**src/rtl/calc_key_ctrl_if.sv**
```systemverilog
// Keypad-side bus of calc_key_ctrl: key code, asynchronous validate strobe
// and the one-cycle acknowledge returned for every accepted key.
interface calc_key_ctrl_if;
    logic [7:0] data;
    logic       validate;
    logic       key_ack;

    modport master (
        output data,
        output validate,
        input  key_ack
    );

    modport slave (
        input  data,
        input  validate,
        output key_ack
    );
endinterface

```
**src/rtl/calc_key_ctrl.sv**
```systemverilog
// Keypad front end of the two-operand signed calculator: synchronises key
// strobes, edits operands A/B, and drives the ALU and blanking display outputs.
// Define AUTO_OFF_EN to build the inactivity auto power-off counter.
module calc_key_ctrl #(
    parameter int unsigned BLINK_HALF   = 25000000,
    parameter int unsigned IDLE_TIMEOUT = 1500000000
) (
    input  logic                  CLOCK_50,
    input  logic                  reset,
    calc_key_ctrl_if.slave        kp,
    output logic [7:0]            mag_A,
    output logic [7:0]            mag_B,
    output logic                  signalA,
    output logic                  signalB,
    output logic                  opr,
    output logic [7:0]            out_A,
    output logic [7:0]            out_B,
    output logic [2:0]            state_o
);

    localparam int unsigned BLINK_PERIOD = 2 * BLINK_HALF;
    localparam int unsigned BW           = (BLINK_PERIOD > 2) ? $clog2(BLINK_PERIOD) : 1;
    localparam logic [BW-1:0] BLINK_HALF_C = BW'(BLINK_HALF);
    localparam logic [BW-1:0] BLINK_LAST   = BW'(BLINK_PERIOD - 1);

    localparam logic [7:0] K_SIGN   = 8'd12;
    localparam logic [7:0] K_DEF_A  = 8'd15;
    localparam logic [7:0] K_CLEAR  = 8'd16;
    localparam logic [7:0] K_ON_OFF = 8'd18;
    localparam logic [7:0] K_DEF_B  = 8'd19;
    localparam logic [7:0] K_SUM    = 8'd26;
    localparam logic [7:0] K_MINUS  = 8'd30;
    localparam logic [7:0] BLANK    = 8'd100;

    typedef enum logic [2:0] {
        ST_OFF    = 3'd0,
        ST_IDLE   = 3'd1,
        ST_EDIT_A = 3'd2,
        ST_EDIT_B = 3'd3
    } state_t;

    function automatic logic [7:0] shift_digit(input logic [7:0] mag, input logic [7:0] key);
        return ((mag % 8'd10) * 8'd10) + key;
    endfunction

    logic          r_sync1;
    logic          r_sync2;
    logic          r_hist;
    logic [1:0]    r_settle;
    logic          r_evt;
    logic [7:0]    r_data;
    logic          w_evt;

    state_t        r_state;
    state_t        w_state_nxt;
    logic [7:0]    r_magA, r_magB;
    logic          r_sA, r_sB, r_opr, r_ack;
    logic [7:0]    w_magA_nxt, w_magB_nxt;
    logic          w_sA_nxt, w_sB_nxt, w_opr_nxt, w_ack_nxt;
    logic          w_blink_rst;
    logic          w_edit_nxt;
    logic [BW-1:0] r_blink;
    logic [7:0]    r_outA, r_outB;
    logic          w_timeout;

    // ---- Stage: validate synchroniser, edge detect, key capture ----
    // The history flop is held at 1 until the synchroniser has flushed its
    // reset zeros, so a strobe held high across reset never looks like an edge.
    assign w_evt = r_sync2 & ~r_hist;

    always_ff @(posedge CLOCK_50) begin
        if (reset) begin
            r_sync1  <= 1'b0;
            r_sync2  <= 1'b0;
            r_hist   <= 1'b1;
            r_settle <= 2'd0;
            r_evt    <= 1'b0;
        end else begin
            r_sync1 <= kp.validate;
            r_sync2 <= r_sync1;
            r_hist  <= (r_settle == 2'd2) ? r_sync2 : 1'b1;
            if (r_settle != 2'd2) begin
                r_settle <= r_settle + 2'd1;
            end
            r_evt <= w_evt;
        end
    end

    always_ff @(posedge CLOCK_50) begin
        if (w_evt) begin
            r_data <= kp.data;
        end
    end

    // ---- Stage: key decode and operand state machine ----
    always_comb begin
        w_state_nxt = r_state;
        w_magA_nxt  = r_magA;
        w_magB_nxt  = r_magB;
        w_sA_nxt    = r_sA;
        w_sB_nxt    = r_sB;
        w_opr_nxt   = r_opr;
        w_ack_nxt   = 1'b0;
        w_blink_rst = 1'b0;

        if (r_evt) begin
            if (r_state == ST_OFF) begin
                if (r_data == K_ON_OFF) begin
                    w_state_nxt = ST_IDLE;
                    w_magA_nxt  = 8'd0;
                    w_magB_nxt  = 8'd0;
                    w_sA_nxt    = 1'b0;
                    w_sB_nxt    = 1'b0;
                    w_opr_nxt   = 1'b0;
                    w_ack_nxt   = 1'b1;
                end
            end else begin
                case (r_data)
                    K_ON_OFF: begin
                        w_state_nxt = ST_OFF;
                        w_magA_nxt  = 8'd0;
                        w_magB_nxt  = 8'd0;
                        w_sA_nxt    = 1'b0;
                        w_sB_nxt    = 1'b0;
                        w_opr_nxt   = 1'b0;
                        w_ack_nxt   = 1'b1;
                    end
                    K_CLEAR: begin
                        w_state_nxt = ST_IDLE;
                        w_magA_nxt  = 8'd0;
                        w_magB_nxt  = 8'd0;
                        w_sA_nxt    = 1'b0;
                        w_sB_nxt    = 1'b0;
                        w_ack_nxt   = 1'b1;
                    end
                    K_DEF_A: begin
                        w_state_nxt = ST_EDIT_A;
                        w_magA_nxt  = 8'd0;
                        w_sA_nxt    = 1'b0;
                        w_blink_rst = 1'b1;
                        w_ack_nxt   = 1'b1;
                    end
                    K_DEF_B: begin
                        w_state_nxt = ST_EDIT_B;
                        w_magB_nxt  = 8'd0;
                        w_sB_nxt    = 1'b0;
                        w_blink_rst = 1'b1;
                        w_ack_nxt   = 1'b1;
                    end
                    K_SUM: begin
                        w_opr_nxt = 1'b0;
                        w_ack_nxt = 1'b1;
                    end
                    K_MINUS: begin
                        w_opr_nxt = 1'b1;
                        w_ack_nxt = 1'b1;
                    end
                    K_SIGN: begin
                        if (r_state == ST_EDIT_A) begin
                            w_sA_nxt  = ~r_sA;
                            w_ack_nxt = 1'b1;
                        end else if (r_state == ST_EDIT_B) begin
                            w_sB_nxt  = ~r_sB;
                            w_ack_nxt = 1'b1;
                        end
                    end
                    default: begin
                        if (r_data <= 8'd9) begin
                            if (r_state == ST_EDIT_A) begin
                                w_magA_nxt = shift_digit(r_magA, r_data);
                                w_ack_nxt  = 1'b1;
                            end else if (r_state == ST_EDIT_B) begin
                                w_magB_nxt = shift_digit(r_magB, r_data);
                                w_ack_nxt  = 1'b1;
                            end
                        end
                    end
                endcase
            end
        end

        // An accepted key in the same cycle beats the inactivity timeout.
        if (!w_ack_nxt && w_timeout) begin
            w_state_nxt = ST_OFF;
            w_magA_nxt  = 8'd0;
            w_magB_nxt  = 8'd0;
            w_sA_nxt    = 1'b0;
            w_sB_nxt    = 1'b0;
            w_opr_nxt   = 1'b0;
        end
    end

    always_ff @(posedge CLOCK_50) begin
        if (reset) begin
            r_state <= ST_OFF;
        end else begin
            r_state <= w_state_nxt;
        end
    end

    always_ff @(posedge CLOCK_50) begin
        if (reset) begin
            r_magA <= 8'd0;
            r_magB <= 8'd0;
            r_sA   <= 1'b0;
            r_sB   <= 1'b0;
            r_opr  <= 1'b0;
            r_ack  <= 1'b0;
        end else begin
            r_magA <= w_magA_nxt;
            r_magB <= w_magB_nxt;
            r_sA   <= w_sA_nxt;
            r_sB   <= w_sB_nxt;
            r_opr  <= w_opr_nxt;
            r_ack  <= w_ack_nxt;
        end
    end

    assign w_edit_nxt = (w_state_nxt == ST_EDIT_A) || (w_state_nxt == ST_EDIT_B);

    always_ff @(posedge CLOCK_50) begin
        if (reset) begin
            r_blink <= '0;
        end else if (!w_edit_nxt || w_blink_rst) begin
            r_blink <= '0;
        end else if (r_blink == BLINK_LAST) begin
            r_blink <= '0;
        end else begin
            r_blink <= r_blink + 1'b1;
        end
    end

`ifdef AUTO_OFF_EN
    logic [31:0] r_idle;

    assign w_timeout = (r_state != ST_OFF) && (r_idle == IDLE_TIMEOUT - 1);

    always_ff @(posedge CLOCK_50) begin
        if (reset) begin
            r_idle <= 32'd0;
        end else if (w_ack_nxt || (r_state == ST_OFF) || w_timeout) begin
            r_idle <= 32'd0;
        end else begin
            r_idle <= r_idle + 32'd1;
        end
    end
`else
    // IDLE_TIMEOUT has no effect in this build.
    assign w_timeout = (IDLE_TIMEOUT == 0) & 1'b0;
`endif

    // ---- Stage: registered display with blanking ----
    always_ff @(posedge CLOCK_50) begin
        if (reset) begin
            r_outA <= BLANK;
            r_outB <= BLANK;
        end else begin
            case (r_state)
                ST_OFF: begin
                    r_outA <= BLANK;
                    r_outB <= BLANK;
                end
                ST_EDIT_A: begin
                    r_outA <= (r_blink < BLINK_HALF_C) ? BLANK : r_magA;
                    r_outB <= r_magB;
                end
                ST_EDIT_B: begin
                    r_outA <= r_magA;
                    r_outB <= (r_blink < BLINK_HALF_C) ? BLANK : r_magB;
                end
                default: begin
                    r_outA <= r_magA;
                    r_outB <= r_magB;
                end
            endcase
        end
    end

    assign mag_A      = r_magA;
    assign mag_B      = r_magB;
    assign signalA    = r_sA;
    assign signalB    = r_sB;
    assign opr        = r_opr;
    assign out_A      = r_outA;
    assign out_B      = r_outB;
    assign state_o    = r_state;
    assign kp.key_ack = r_ack;

endmodule

```
**src/flat_wrapper.sv**
```systemverilog
// flat-port wrapper written by rule: the top's interface ports become plain ports
module calc_key_ctrl_flat 
#(
    parameter int unsigned BLINK_HALF   = 25000000,
    parameter int unsigned IDLE_TIMEOUT = 1500000000
)
  (CLOCK_50, reset, mag_A, mag_B, signalA, signalB, opr, out_A, out_B, state_o, kp_data, kp_validate, kp_key_ack);
  calc_key_ctrl_if kp_i ();
  input  logic CLOCK_50;
  input  logic reset;
  output logic [7:0] mag_A;
  output logic [7:0] mag_B;
  output logic signalA;
  output logic signalB;
  output logic opr;
  output logic [7:0] out_A;
  output logic [7:0] out_B;
  output logic [2:0] state_o;
  input wire logic [$bits(kp_i.data)-1:0] kp_data;
  input wire logic [$bits(kp_i.validate)-1:0] kp_validate;
  output wire logic [$bits(kp_i.key_ack)-1:0] kp_key_ack;
  assign kp_i.data = kp_data;
  assign kp_i.validate = kp_validate;
  assign kp_key_ack = kp_i.key_ack;
  calc_key_ctrl #(.BLINK_HALF(BLINK_HALF), .IDLE_TIMEOUT(IDLE_TIMEOUT)) u_core (.CLOCK_50(CLOCK_50), .reset(reset), .kp(kp_i), .mag_A(mag_A), .mag_B(mag_B), .signalA(signalA), .signalB(signalB), .opr(opr), .out_A(out_A), .out_B(out_B), .state_o(state_o));
endmodule
```
**config.mk**
```make
export PLATFORM = asap7
export DESIGN_NAME = calc_key_ctrl_flat
export DESIGN_NICKNAME = d
export VERILOG_FILES = /design/src/rtl/calc_key_ctrl_if.sv /design/src/rtl/calc_key_ctrl.sv /design/src/flat_wrapper.sv
export SDC_FILE = /design/constraint.sdc
export NUM_CORES = 1
export LEC_CHECK = 0
export ABC_AREA = 1
export BUFFER_PORTS_ARGS = -buffer_cell BUFx3_ASAP7_75t_R
export CAP_MARGIN = 20
export CORE_UTILIZATION = 35
export CORNER = TC
export CTS_CLUSTER_SIZE = 28
export DETAILED_ROUTE_END_ITERATION = 7
export GPL_ROUTABILITY_DRIVEN = 0
export PLACE_DENSITY = 0.58
export SYNTH_ARGS = -nofsm -noshare
export SYNTH_HDL_FRONTEND = slang
export SYNTH_SLANG_ARGS = --single-unit
export TNS_END_PERCENT = 50
```
**constraint.sdc**
```tcl
# times in ps, capacitances in fF
create_clock -name CLOCK_50 -period 1140 [get_ports CLOCK_50]
set_input_delay 57 -clock CLOCK_50 [delete_from_list [all_inputs] [get_ports CLOCK_50]]
set_output_delay 57 -clock CLOCK_50 [all_outputs]
set_load 0.5 [all_outputs]
```
==> results of run 1 <==
stage by stage:
| step | area [sq um] | util (%) | instances | total power [mW] |
|---|---|---|---|---|
| finish | 84.7 | 39.4 | 819 | 0.179 |
| global route | 84.7 | 39.4 | 819 | 0.184 |
| CTS | 84.7 | 39.4 | 818 | 0.180 |
| detailed placement | 82.0 | 38.2 | 802 | 0.112 |
| global placement | 82.0 | 38.2 | 802 | 0.112 |
| floorplan | 76.5 | - | 664 | 0.110 |
per-layer routing:
metal  wire [um]  GRT usage [%]
M2           545           13.2
M3           715           13.1
M4            92           2.13
M5            26           1.41
M6             0              0
M7             0              0
final cells by class:
class	instances	area, sq um	area share [%]
Inverter	135	6.37	7.52
Multi-Input combinational cell	431	45.2	53.3
Clock inverter	3	0.496	0.585
Sequential cell	79	23.0	27.2
Timing Repair Buffer	50	4.36	5.15
Tap cell	108	3.15	3.72
Clock buffer	13	2.11	2.50
worst min-delay path by stage:
| stage | startpoint | end | slack [ps] |
|---|---|---|---|
| final | kp_data[6] | u_core.r_data[6] | 10 |
| after global routing | kp_data[2] | u_core.r_data[2] | 4 |
| after CTS | kp_validate | u_core.r_sync1 | 3 |
| after detailed placement | u_core.r_sync1 | u_core.r_sync2 | 50 |
| after global placement | u_core.r_sync1 | u_core.r_sync2 | 50 |
| after floorplan | u_core.r_sync1 | u_core.r_sync2 | 48 |
cells in the mapped netlist, drive strengths merged, types with 2 or more instances:
cell,number
AND3,52
OAI21,37
NAND2,83
OA21,16
NOR2,63
BUF,19
AO221,3
INV,135
AND4,4
FA,3
XNOR2,3
OR4,2
AO21,32
XOR2,17
AOI21,43
DFFHQN,79
AND2,23
AOI211,5
NOR3,4
NAND3,9
OA211,11
OR3,16
AND5,2
timing repair:
| action | 4_1_cts | 5_1_grt |
|---|---|---|
| setup buffers | 0 | 0 |
| endpoints found under the hold margin | 0 | 1 |
| hold buffers | 0 | 1 |
power by group:
part / internal, mW / leakage (nW) / switching (mW)
clock: 0.0384 / 3.30 / 0.0317
combinational: 0.00885 / 64.8 / 0.00937
sequential: 0.0857 / 17.3 / 0.00472
total: 0.133 / 85.4 / 0.0458
state kept, by name, summed over array words and instances (netlist names):
| signal | cells |
|---|---|
| u_core.mag_A | 8 |
| u_core.opr | 1 |
| u_core.r_hist | 1 |
| u_core.out_B | 8 |
| u_core.r_sync1 | 1 |
| u_core.r_settle | 2 |
| u_core.r_evt | 1 |
| u_core.mag_B | 8 |
| u_core.r_data | 8 |
| u_core.out_A | 8 |
| u_core.r_blink | 26 |
| u_core.kp.key_ack | 1 |
| u_core.state_o | 3 |
| u_core.signalA | 1 |
| u_core.r_sync2 | 1 |
| u_core.signalB | 1 |
layout by cell type (no fill, tap or decap), types with 3 or more instances in the layout:
cell / Yosys / layout
AND2x2: 21 / 21
AND3x1: 51 / 51
AND4x1: 4 / 4
AO21x1: 30 / 30
AO221x1: 3 / 3
AOI211x1: 5 / 5
AOI21x1: 43 / 43
BUFx3: 0 / 49
BUFx4: 0 / 9
DFFHQNx1: 79 / 79
FAx1: 3 / 3
INVx1: 115 / 115
INVx2: 14 / 14
INVx3: 4 / 5
NAND2x1: 77 / 77
NAND2x2: 6 / 6
NAND3x1: 9 / 9
NOR2x1: 57 / 57
NOR2x2: 6 / 6
NOR3x1: 4 / 4
OA211x2: 11 / 11
OA21x2: 16 / 16
OAI21x1: 37 / 37
OR3x1: 16 / 16
XNOR2x2: 3 / 3
XOR2x2: 15 / 15
cells by family after synthesis:
kind of cell | Yosys count | share of synthesized area (%)
DFF | 79 | 30.1
buffers and inverters | 154 | 10.8
xor gates and xnor gates | 20 | 4.23
and+or+nand+nor | 259 | 32.3
AOI/OAI and AO/OA | 148 | 21.6
adders and majority gates | 4 | 0.972
==> run summary, run 1 <==
status: completed
number of max-cap violations: 0
Worst Path Arrival: 694 ps
reg2reg start: u_core.mag_B[7]
global-route wire length before repair: 2280 um
number of synthesized register bits: 79
crit path max fanout: 5
cell breakdown of the critical path: INVx3, NAND2x2, NOR2x1, OR3x1, NAND2x1, AND2x4, INVx2, OR3x1, AND2x4, NOR2x2, NAND2x1, INVx1, NOR2x1, INVx1, OAI21x1, AOI21x1, NAND2x1, AOI21x1, NOR2x1, AO21x1, FAx1, INVx1, AO21x1, OA211x2
height of the chip: 16.8 um
final total negative setup slack: 0 ps
horizontal extent of the die: 16.8 um
Setup crit end kind: register
Die ar.: 282 sq um
antenna cells: 0
post-synthesis cell count: 664
most used flip-flop cell after synthesis: DFFHQNx1
required time reported for the critical path endpoint: 1197 ps
Num CTS Buffers: 9
post-CTS resize count: 0
routed vias/inst: 6.38
total wire length: 1380 um
final-layout fill cell count: 1058
Worst Slack Setup Final: 503 ps
Tmin final: 637 ps
capture point of the critical path: u_core.mag_B[5]
r2r worst-path depth: 24
num ports: 50
net count after synthesis: 678
transition at the pin with the smallest max-transition slack: 168 ps
final net count: 720
average footprint of a synthesized cell: 0.115 sq um
clock insertion delay at the later pin of the skew report: 67 ps
number of cells traversed by the worst hold path: 2
static leakage: 85.4 nW
Max VDD drop: 0.759 mV
most area-consuming cells after synthesis: DFFHQNx1, NAND2x1, INVx1
CTS Root Cell: BUFx4
Power Dens Cells: 2110 nW/um^2
Synth Cell Area: 76.5 sq um
number of H-tree levels: 3
row cnt: 54
reg-to-reg endpoint: u_core.mag_B[5]
layout cell share with drive strength beyond 1: 23.9%
Yosys cell types: 39
Final setup viols: 0
final number of hold-violating endpoints: 0
I/O Buffers: 49
worst setup path startpoint: u_core.mag_B[7]
leftover overflow at the end of global routing: 0
slack of the worst reg-to-reg path: 503 ps
maximum number of buffers from clock root to sink: 2
Worst Clk Skew: 4.83 ps
worst setup slack after placement: 501 ps
ratio of final minimum period to clock period: 55.9%
library cell with the largest summed area after synthesis: DFFHQNx1
cell type group with the largest total delay on the critical path: simple AND/OR/NAND/NOR gates
Post-DP HPWL: 1110 um
worst rel slew slack: 47.4%
clock slew at the register clock pins of the worst setup and hold paths: 26 ps
average wire per cell in the routed design: 1.68 um
routed via count: 5222
share of synthesized registers carrying an async set or reset: 0%
Bufs and invs on worst path: 5
kind of critical path: register to register
Overall Global Routing Usage: 6.16%
Peak Freq: 1.57 GHz
clock net sink count: 79
fraction of the yosys area taken by sequential cells: 30.1%
Critical Path Slowest Stage Cell: DFFHQNx1
number of gates on the worst path with buffers counted: 24
total core area: 215 sq um
final hold slack: 9.98 ps
vias in the first global route: 5061
drc violations: 0
number of warnings issued by yosys: 1
kind of path behind the tightest hold check: primary input to register
Worst Setup Start Kind: register
First-pass DRT Iterations: 4
count of final max-slew check failures: 0
delay of the slowest critical-path stage: 72 ps
unrepaired setup endpoints after global routing: no
final antenna-violating net count: 0
violation count after the first detailed-route iteration: 61
synth-to-layout area growth: 10.8%
TritonCTS clock tree: done
Initial Utilization: 35.6%
Yosys top cell area share: 30.1%
maximum number of pins on one net before global-route repair: 25
Note: power is estimated with default switching activity, not from simulation.
==> inputs of run 2 (changes only) <==
--- a/config.mk
+++ b/config.mk
@@ -13,7 +13,7 @@
 export CTS_CLUSTER_SIZE = 28
 export DETAILED_ROUTE_END_ITERATION = 7
 export GPL_ROUTABILITY_DRIVEN = 0
-export PLACE_DENSITY = 0.58
+export PLACE_DENSITY = 0.59
 export SYNTH_ARGS = -nofsm -noshare
 export SYNTH_HDL_FRONTEND = slang
 export SYNTH_SLANG_ARGS = --single-unit
==> constraint.sdc (replaced) <==
# times in ps, capacitances in fF
create_clock -name CLOCK_50 -period 550 [get_ports CLOCK_50]
set_input_delay 27.5 -clock CLOCK_50 [delete_from_list [all_inputs] [get_ports CLOCK_50]]
set_output_delay 27.5 -clock CLOCK_50 [all_outputs]
set_load 0.5 [all_outputs]
==> run summary, run 2 (synthesis results as in run 1) <==
TritonCTS clock tree: done (unchanged)
Overall Global Routing Usage: 6.38% (was 6.16%)
violated checks: negative setup slack
routed via count: 5538 (was 5222)
clock insertion delay at the later pin of the skew report: 65 ps (was 67 ps)
sequential share of power: 55.4% (was 50.6%)
vias in the first global route: 5505 (was 5061)
combined area of the multi-input logic cells: 45.6 sq um (was 45.2 sq um)
worst rel slew slack: 59.2% (was 47.4%)
cell-internal power: 0.249 mW (was 0.133 mW)
M3 track demand over resource in global routing: 13.7% (was 13.1%)
antenna cells: 0 (unchanged)
Net Switching: 0.0887 mW (was 0.0458 mW)
total core area: 215 sq um (unchanged)
CTS Root Cell: BUFx4 (unchanged)
Reg with most FFs: u_core.r_blink (unchanged)
Setup crit end kind: register (unchanged)
static leakage: 100 nW (was 85.4 nW)
Worst Path Arrival: 660 ps (was 694 ps)
Num CTS Buffers: 9 (unchanged)
Worst Setup Start Kind: register (unchanged)
Finished Core Util: 42.4% (was 39.4%)
average wire per cell in the routed design: 1.59 um (was 1.68 um)
fraction of M4 tracks used by global routing: 2.52% (was 2.13%)
required time reported for the critical path endpoint: 603 ps (was 1197 ps)
final antenna-violating net count: 0 (unchanged)
final number of hold-violating endpoints: 0 (unchanged)
final-layout fill cell count: 1072 (was 1058)
layout cell share with drive strength beyond 1: 32.6% (was 23.9%)
Initial Utilization: 35.6% (unchanged)
Max VDD drop: 1.27 mV (was 0.759 mV)
global-route wire length before repair: 2410 um (was 2280 um)
post-route standard cell area excluding fillers: 91.2 sq um (was 84.7 sq um)
First-pass DRT Iterations: 2 (was 4)
Tmin final: 607 ps (was 637 ps)
number of H-tree levels: 3 (unchanged)
transition at the pin with the smallest max-transition slack: 131 ps (was 168 ps)
drc violations: 0 (unchanged)
number of max-cap violations: 0 (unchanged)
routed vias/inst: 6.17 (was 6.38)
ratio of final minimum period to clock period: 110% (was 55.9%)
violation count after the first detailed-route iteration: 116 (was 61)
final net count: 799 (was 720)
commonest non-fill, non-tap cell in the layout: INVx1 (unchanged)
total wire length: 1420 um (was 1380 um)
Worst Clk Skew: 4.11 ps (was 4.83 ps)
total cell area at the placement stage: 86.5 sq um (was 82.0 sq um)
crit path max fanout: 6 (was 5)
Worst Slack Setup Final: -56.8 ps (was 503 ps)
GRT M2 Usage: 13.6% (was 13.2%)
Largest register FFs: 26 (unchanged)
synth-to-layout area growth: 19.3% (was 10.8%)
row cnt: 54 (unchanged)
clock net sink count: 79 (unchanged)
maximum number of buffers from clock root to sink: 2 (unchanged)
Final setup viols: 2 (was 0)
Post-DP HPWL: 1130 um (was 1110 um)
unrepaired setup endpoints after global routing: yes (was no)
num ports: 50 (unchanged)
combinational share of power: 11.9% (was 10.2%)
kind of path behind the tightest hold check: primary input to register (unchanged)
height of the chip: 16.8 um (unchanged)
status: complete, but fails checks (was completed)
Die ar.: 282 sq um (unchanged)
Switching Share: 26.3% (was 25.6%)
horizontal extent of the die: 16.8 um (unchanged)
busiest grt layer: M3 (was M2)
Peak Freq: 1.65 GHz (was 1.57 GHz)
leftover overflow at the end of global routing: 0 (unchanged)
clock slew at the register clock pins of the worst setup and hold paths: 25 ps (was 26 ps)
clock network power share: 32.7% (was 39.2%)
count of final max-slew check failures: 0 (unchanged)
commonest non-fill, non-tap cells in the layout: INVx1, BUFx3, DFFHQNx1 (was INVx1, DFFHQNx1, NAND2x1)
area used by sequential logic in the layout: 23.1 sq um (was 23.0 sq um)
I/O Buffers: 49 (unchanged)
maximum number of pins on one net before global-route repair: 24 (was 25)
kind of critical path: register to register (unchanged)
Power Dens Cells: 3700 nW/um^2 (was 2110 nW/um^2)
## run 2: cell types whose count changed in the layout (fill, tap and decap cells not counted), moves of 3 or more
cell | previous run | this run
BUFx2 | 1 | 15
NAND2x1 | 77 | 74
INVx1 | 115 | 112
NAND2x2 | 6 | 9
BUFx6f | 0 | 4
BUFx3 | 49 | 111
## run 2: final cells by class
class / count / area share [%]
Clock inverter: 2 / 0.160
Clock buffer: 13 / 1.66
Inverter: 135 / 7.05
Tap cell: 108 / 3.45
Multi-Input combinational cell: 431 / 50.0
Timing Repair Buffer: 129 / 12.4
Sequential cell: 79 / 25.3
## run 2: critical path, stage by stage (launching register included)
cell	delay, ps
DFFHQNx1	63
BUFx3	28
NAND2x2	13
INVx2	9
OR3x1	39
NAND2x1	23
AND2x4	26
INVx3	8
OR3x1	38
AND2x4	28
NOR2x2	16
AOI21x1	15
OAI21x1	42
XNOR2x2	50
NAND2x2	17
NAND2x1	12
AOI21x1	17
NOR2x1	19
AO21x1	28
FAx1	46
INVx1	13
AO21x1	17
OA211x2	25
## run 2: metrics by stage
step | cells | hold WS, ps | total power [mW] | TNS (ps) | worst slack (ps)
6_report | 897 | 8.78 | 0.338 | -98.7 | -56.8
2_1_floorplan | 664 | 34.5 | 0.227 | -121 | -56.3
4_1_cts | 885 | 6.00 | 0.341 | -98.5 | -56.9
3_3_place_gp | 852 | 49.8 | 0.233 | -91.8 | -56.3
5_1_grt | 897 | 5.13 | 0.348 | -260 | -82.6
3_5_place_dp | 852 | 50.0 | 0.233 | -125 | -66.6
## run 2: worst paths after layout
kind	from	to	slack, ps	cells after the start
max	u_core.mag_B[7]	u_core.mag_B[5]	-57	22
max reg2reg	u_core.mag_B[7]	u_core.mag_B[5]	-57	22
min	reset	u_core.mag_A[5]	9	3
min reg2reg	u_core.r_sync1	u_core.r_sync2	50	1
## run 2: routing by layer
metal / routed length (um) / share of wire, % / up-vias
M7: 0 / 0 / -
M6: 0 / 0 / 0
M5: 21 / 1.5 / 0
M4: 99 / 7.0 / 33
M3: 746 / 52 / 185
M2: 557 / 39 / 2973
M1: - / - / 2347
## run 2: timing repair
| item | in CTS | in global routing |
|---|---|---|
| hold buffers | 14 | 0 |
| setup endpoints to repair | 6 | 11 |
| gates resized for setup | 4 | 8 |
| pin swaps | 6 | 40 |
| setup buffers | 4 | 13 |
| endpoints found under the hold margin | 18 | 0 |
## run 2: power groups by stage
stage | combinational [mW] | clock, mW | sequential (mW)
4_1_cts | 0.0405 | 0.113 | 0.187
3_5_place_dp | 0.0387 | 0 | 0.195
5_1_grt | 0.0424 | 0.118 | 0.188
6_report | 0.0403 | 0.110 | 0.187
3_3_place_gp | 0.0385 | 0 | 0.195
2_1_floorplan | 0.0349 | 0 | 0.192
==> inputs of run 3 (changes only) <==
--- a/config.mk
+++ b/config.mk
@@ -8,12 +8,13 @@
 export ABC_AREA = 1
 export BUFFER_PORTS_ARGS = -buffer_cell BUFx3_ASAP7_75t_R
 export CAP_MARGIN = 20
-export CORE_UTILIZATION = 35
+export CORE_UTILIZATION = 55
 export CORNER = TC
 export CTS_CLUSTER_SIZE = 28
 export DETAILED_ROUTE_END_ITERATION = 7
 export GPL_ROUTABILITY_DRIVEN = 0
-export PLACE_DENSITY = 0.59
+export PLACE_DENSITY = 0.83
+export SETUP_SLACK_MARGIN = 2.0
 export SYNTH_ARGS = -nofsm -noshare
 export SYNTH_HDL_FRONTEND = slang
 export SYNTH_SLANG_ARGS = --single-unit
==> run summary, run 3 (synthesis results as in run 1) <==
status: complete, but fails checks (unchanged)
violated checks: negative setup slack (unchanged)
Power Dens Cells: 4090 nW/um^2 (was 3700 nW/um^2)
number of cells traversed by the worst hold path: 3 (unchanged)
post-route standard cell area excluding fillers: 91.6 sq um (was 91.2 sq um)
clock slew at the register clock pins of the worst setup and hold paths: 26 ps (was 25 ps)
row cnt: 43 (was 54)
power consumption: 0.374 mW (was 0.338 mW)
First-pass DRT Iterations: 4 (was 2)
Worst Slack Setup Final: -78.1 ps (was -56.8 ps)
Reg with most FFs: u_core.r_blink (unchanged)
CTS Root Cell: BUFx4 (unchanged)
final number of hold-violating endpoints: 0 (unchanged)
Worst Clk Skew: 4.35 ps (was 4.11 ps)
worst setup path startpoint: u_core.mag_B[5] (was u_core.mag_B[7])
reg-to-reg endpoint: u_core.mag_B[5] (unchanged)
average wire per cell in the routed design: 1.60 um (was 1.59 um)
final hold slack: 4.82 ps (was 8.78 ps)
drc violations: 0 (unchanged)
Tmin final: 628 ps (was 607 ps)
height of the chip: 13.8 um (was 16.8 um)
final antenna-violating net count: 0 (unchanged)
final net count: 800 (was 799)
Finished Core Util: 67.3% (was 42.4%)
Final setup viols: 3 (was 2)
kind of critical path: register to register (unchanged)
global-route wire length before repair: 2330 um (was 2410 um)
Die ar.: 190 sq um (was 282 sq um)
vias in the first global route: 5334 (was 5505)
final total negative setup slack: -152 ps (was -98.7 ps)
Post-DP HPWL: 1100 um (was 1130 um)
Overall Global Routing Usage: 9.19% (was 6.38%)
transition at the pin with the smallest max-transition slack: 127 ps (was 131 ps)
crit path max fanout: 6 (unchanged)
total wire length: 1410 um (was 1420 um)
Num CTS Buffers: 9 (unchanged)
worst setup slack after placement: -73.2 ps (was -66.6 ps)
r2r worst-path depth: 20 (was 22)
maximum number of pins on one net before global-route repair: 24 (unchanged)
synth-to-layout area growth: 19.8% (was 19.3%)
commonest non-fill, non-tap cells in the layout: INVx1, BUFx3, DFFHQNx1 (unchanged)
ratio of final minimum period to clock period: 114% (was 110%)
clock insertion delay at the later pin of the skew report: 65 ps (about the same)
num ports: 50 (unchanged)
leftover overflow at the end of global routing: 0 (unchanged)
worst rel slew slack: 60.4% (was 59.2%)
required time reported for the critical path endpoint: 605 ps (was 603 ps)
routed via count: 5592 (was 5538)
I/O Buffers: 49 (unchanged)
Peak Freq: 1.59 GHz (was 1.65 GHz)
unrepaired setup endpoints after global routing: yes (unchanged)
violation count after the first detailed-route iteration: 83 (was 116)
final-layout fill cell count: 706 (was 1072)
total core area: 136 sq um (was 215 sq um)
reg2reg start: u_core.mag_B[5] (was u_core.mag_B[7])
kind of path behind the tightest hold check: primary input to register (unchanged)
static leakage: 102 nW (was 100 nW)
TritonCTS clock tree: done (unchanged)
Largest register FFs: 26 (unchanged)
slack of the worst reg-to-reg path: -78 ps (was -57 ps)
Initial Utilization: 56.2% (was 35.6%)
post-route non-filler standard cell count: 877 (was 897)
Max VDD drop: 1.97 mV (was 1.27 mV)
antenna cells: 0 (unchanged)
Worst Path Arrival: 683 ps (was 660 ps)
Worst Setup Start Kind: register (unchanged)
critical hold path startpoint: reset (unchanged)
clock net sink count: 79 (unchanged)
total instance count after detailed placement: 826 (was 852)
layout cell share with drive strength beyond 1: 32.5% (was 32.6%)
commonest non-fill, non-tap cell in the layout: INVx1 (unchanged)
Setup crit end kind: register (unchanged)
WHS Endpoint: u_core.r_sync2 (was u_core.mag_A[5])
horizontal extent of the die: 13.8 um (was 16.8 um)
routed vias/inst: 6.38 (was 6.17)
number of max-cap violations: 0 (unchanged)
count of final max-slew check failures: 0 (unchanged)
total cell area at the placement stage: 85.7 sq um (was 86.5 sq um)
maximum number of buffers from clock root to sink: 2 (unchanged)
number of H-tree levels: 3 (unchanged)
-- run 3: timing repair --
action	4_1_cts	5_1_grt
endpoints found under the setup margin	8	12
pin swaps	5	40
resized for setup	3	7
hold endpoints to repair	18	1
hold buffers	13	1
setup buffers	3	18
-- run 3: layout make-up --
cell class / count / area (sq um) / area share (%)
Clock inverter: 2 / 0.146 / 0.159
Clock buffer: 14 / 2.27 / 2.48
Sequential cell: 79 / 23.1 / 25.2
Timing Repair Buffer: 130 / 11.6 / 12.7
Tap cell: 86 / 2.51 / 2.74
Multi-Input combinational cell: 431 / 45.6 / 49.7
Inverter: 135 / 6.42 / 7.00
-- run 3: power breakdown --
group | total [mW] | internal [mW] | switching, mW
Clock | 0.145 | 0.0838 | 0.0611
Combinational | 0.0417 | 0.0211 | 0.0205
Sequential | 0.188 | 0.178 | 0.00993
-- run 3: metal layers --
layer | GRT usage (%) | share of wire (%) | routed length, um
M5 | 2.25 | 1.8 | 25
M4 | 2.11 | 7.7 | 108
M6 | 0 | 0 | 0
M7 | 0 | 0 | 0
M2 | 19.9 | 37 | 521
M3 | 20.0 | 53 | 749
-- run 3: worst max-delay path: stages, from the launching register on --
cell and delay (ps):
DFFHQNx1 74, NAND2x2 26, NOR2x1 16, OR3x1 40, NAND2x1 23, AND2x4 27, INVx3 7, OR3x1 41
AND2x4 30, NOR2x2 16, AOI21x1 14, INVx1 15, OAI21x1 30, XOR2x2 52, FAx1 26, MAJx2 39
AO21x1 28, FAx1 53, INVx1 14, AO21x1 19, OA211x2 26
-- run 3: worst max path at each step --
| stage | endpoint | slack [ps] | depth (start not counted) |
|---|---|---|---|
| floorplan | u_core.mag_B[5] | -56 | 22 |
| detailed placement | u_core.mag_B[5] | -73 | 24 |
| global route | u_core.mag_B[5] | -98 | 22 |
| global placement | u_core.mag_B[5] | -56 | 21 |
| CTS | u_core.mag_B[5] | -68 | 22 |
| finish | u_core.mag_B[5] | -78 | 20 |
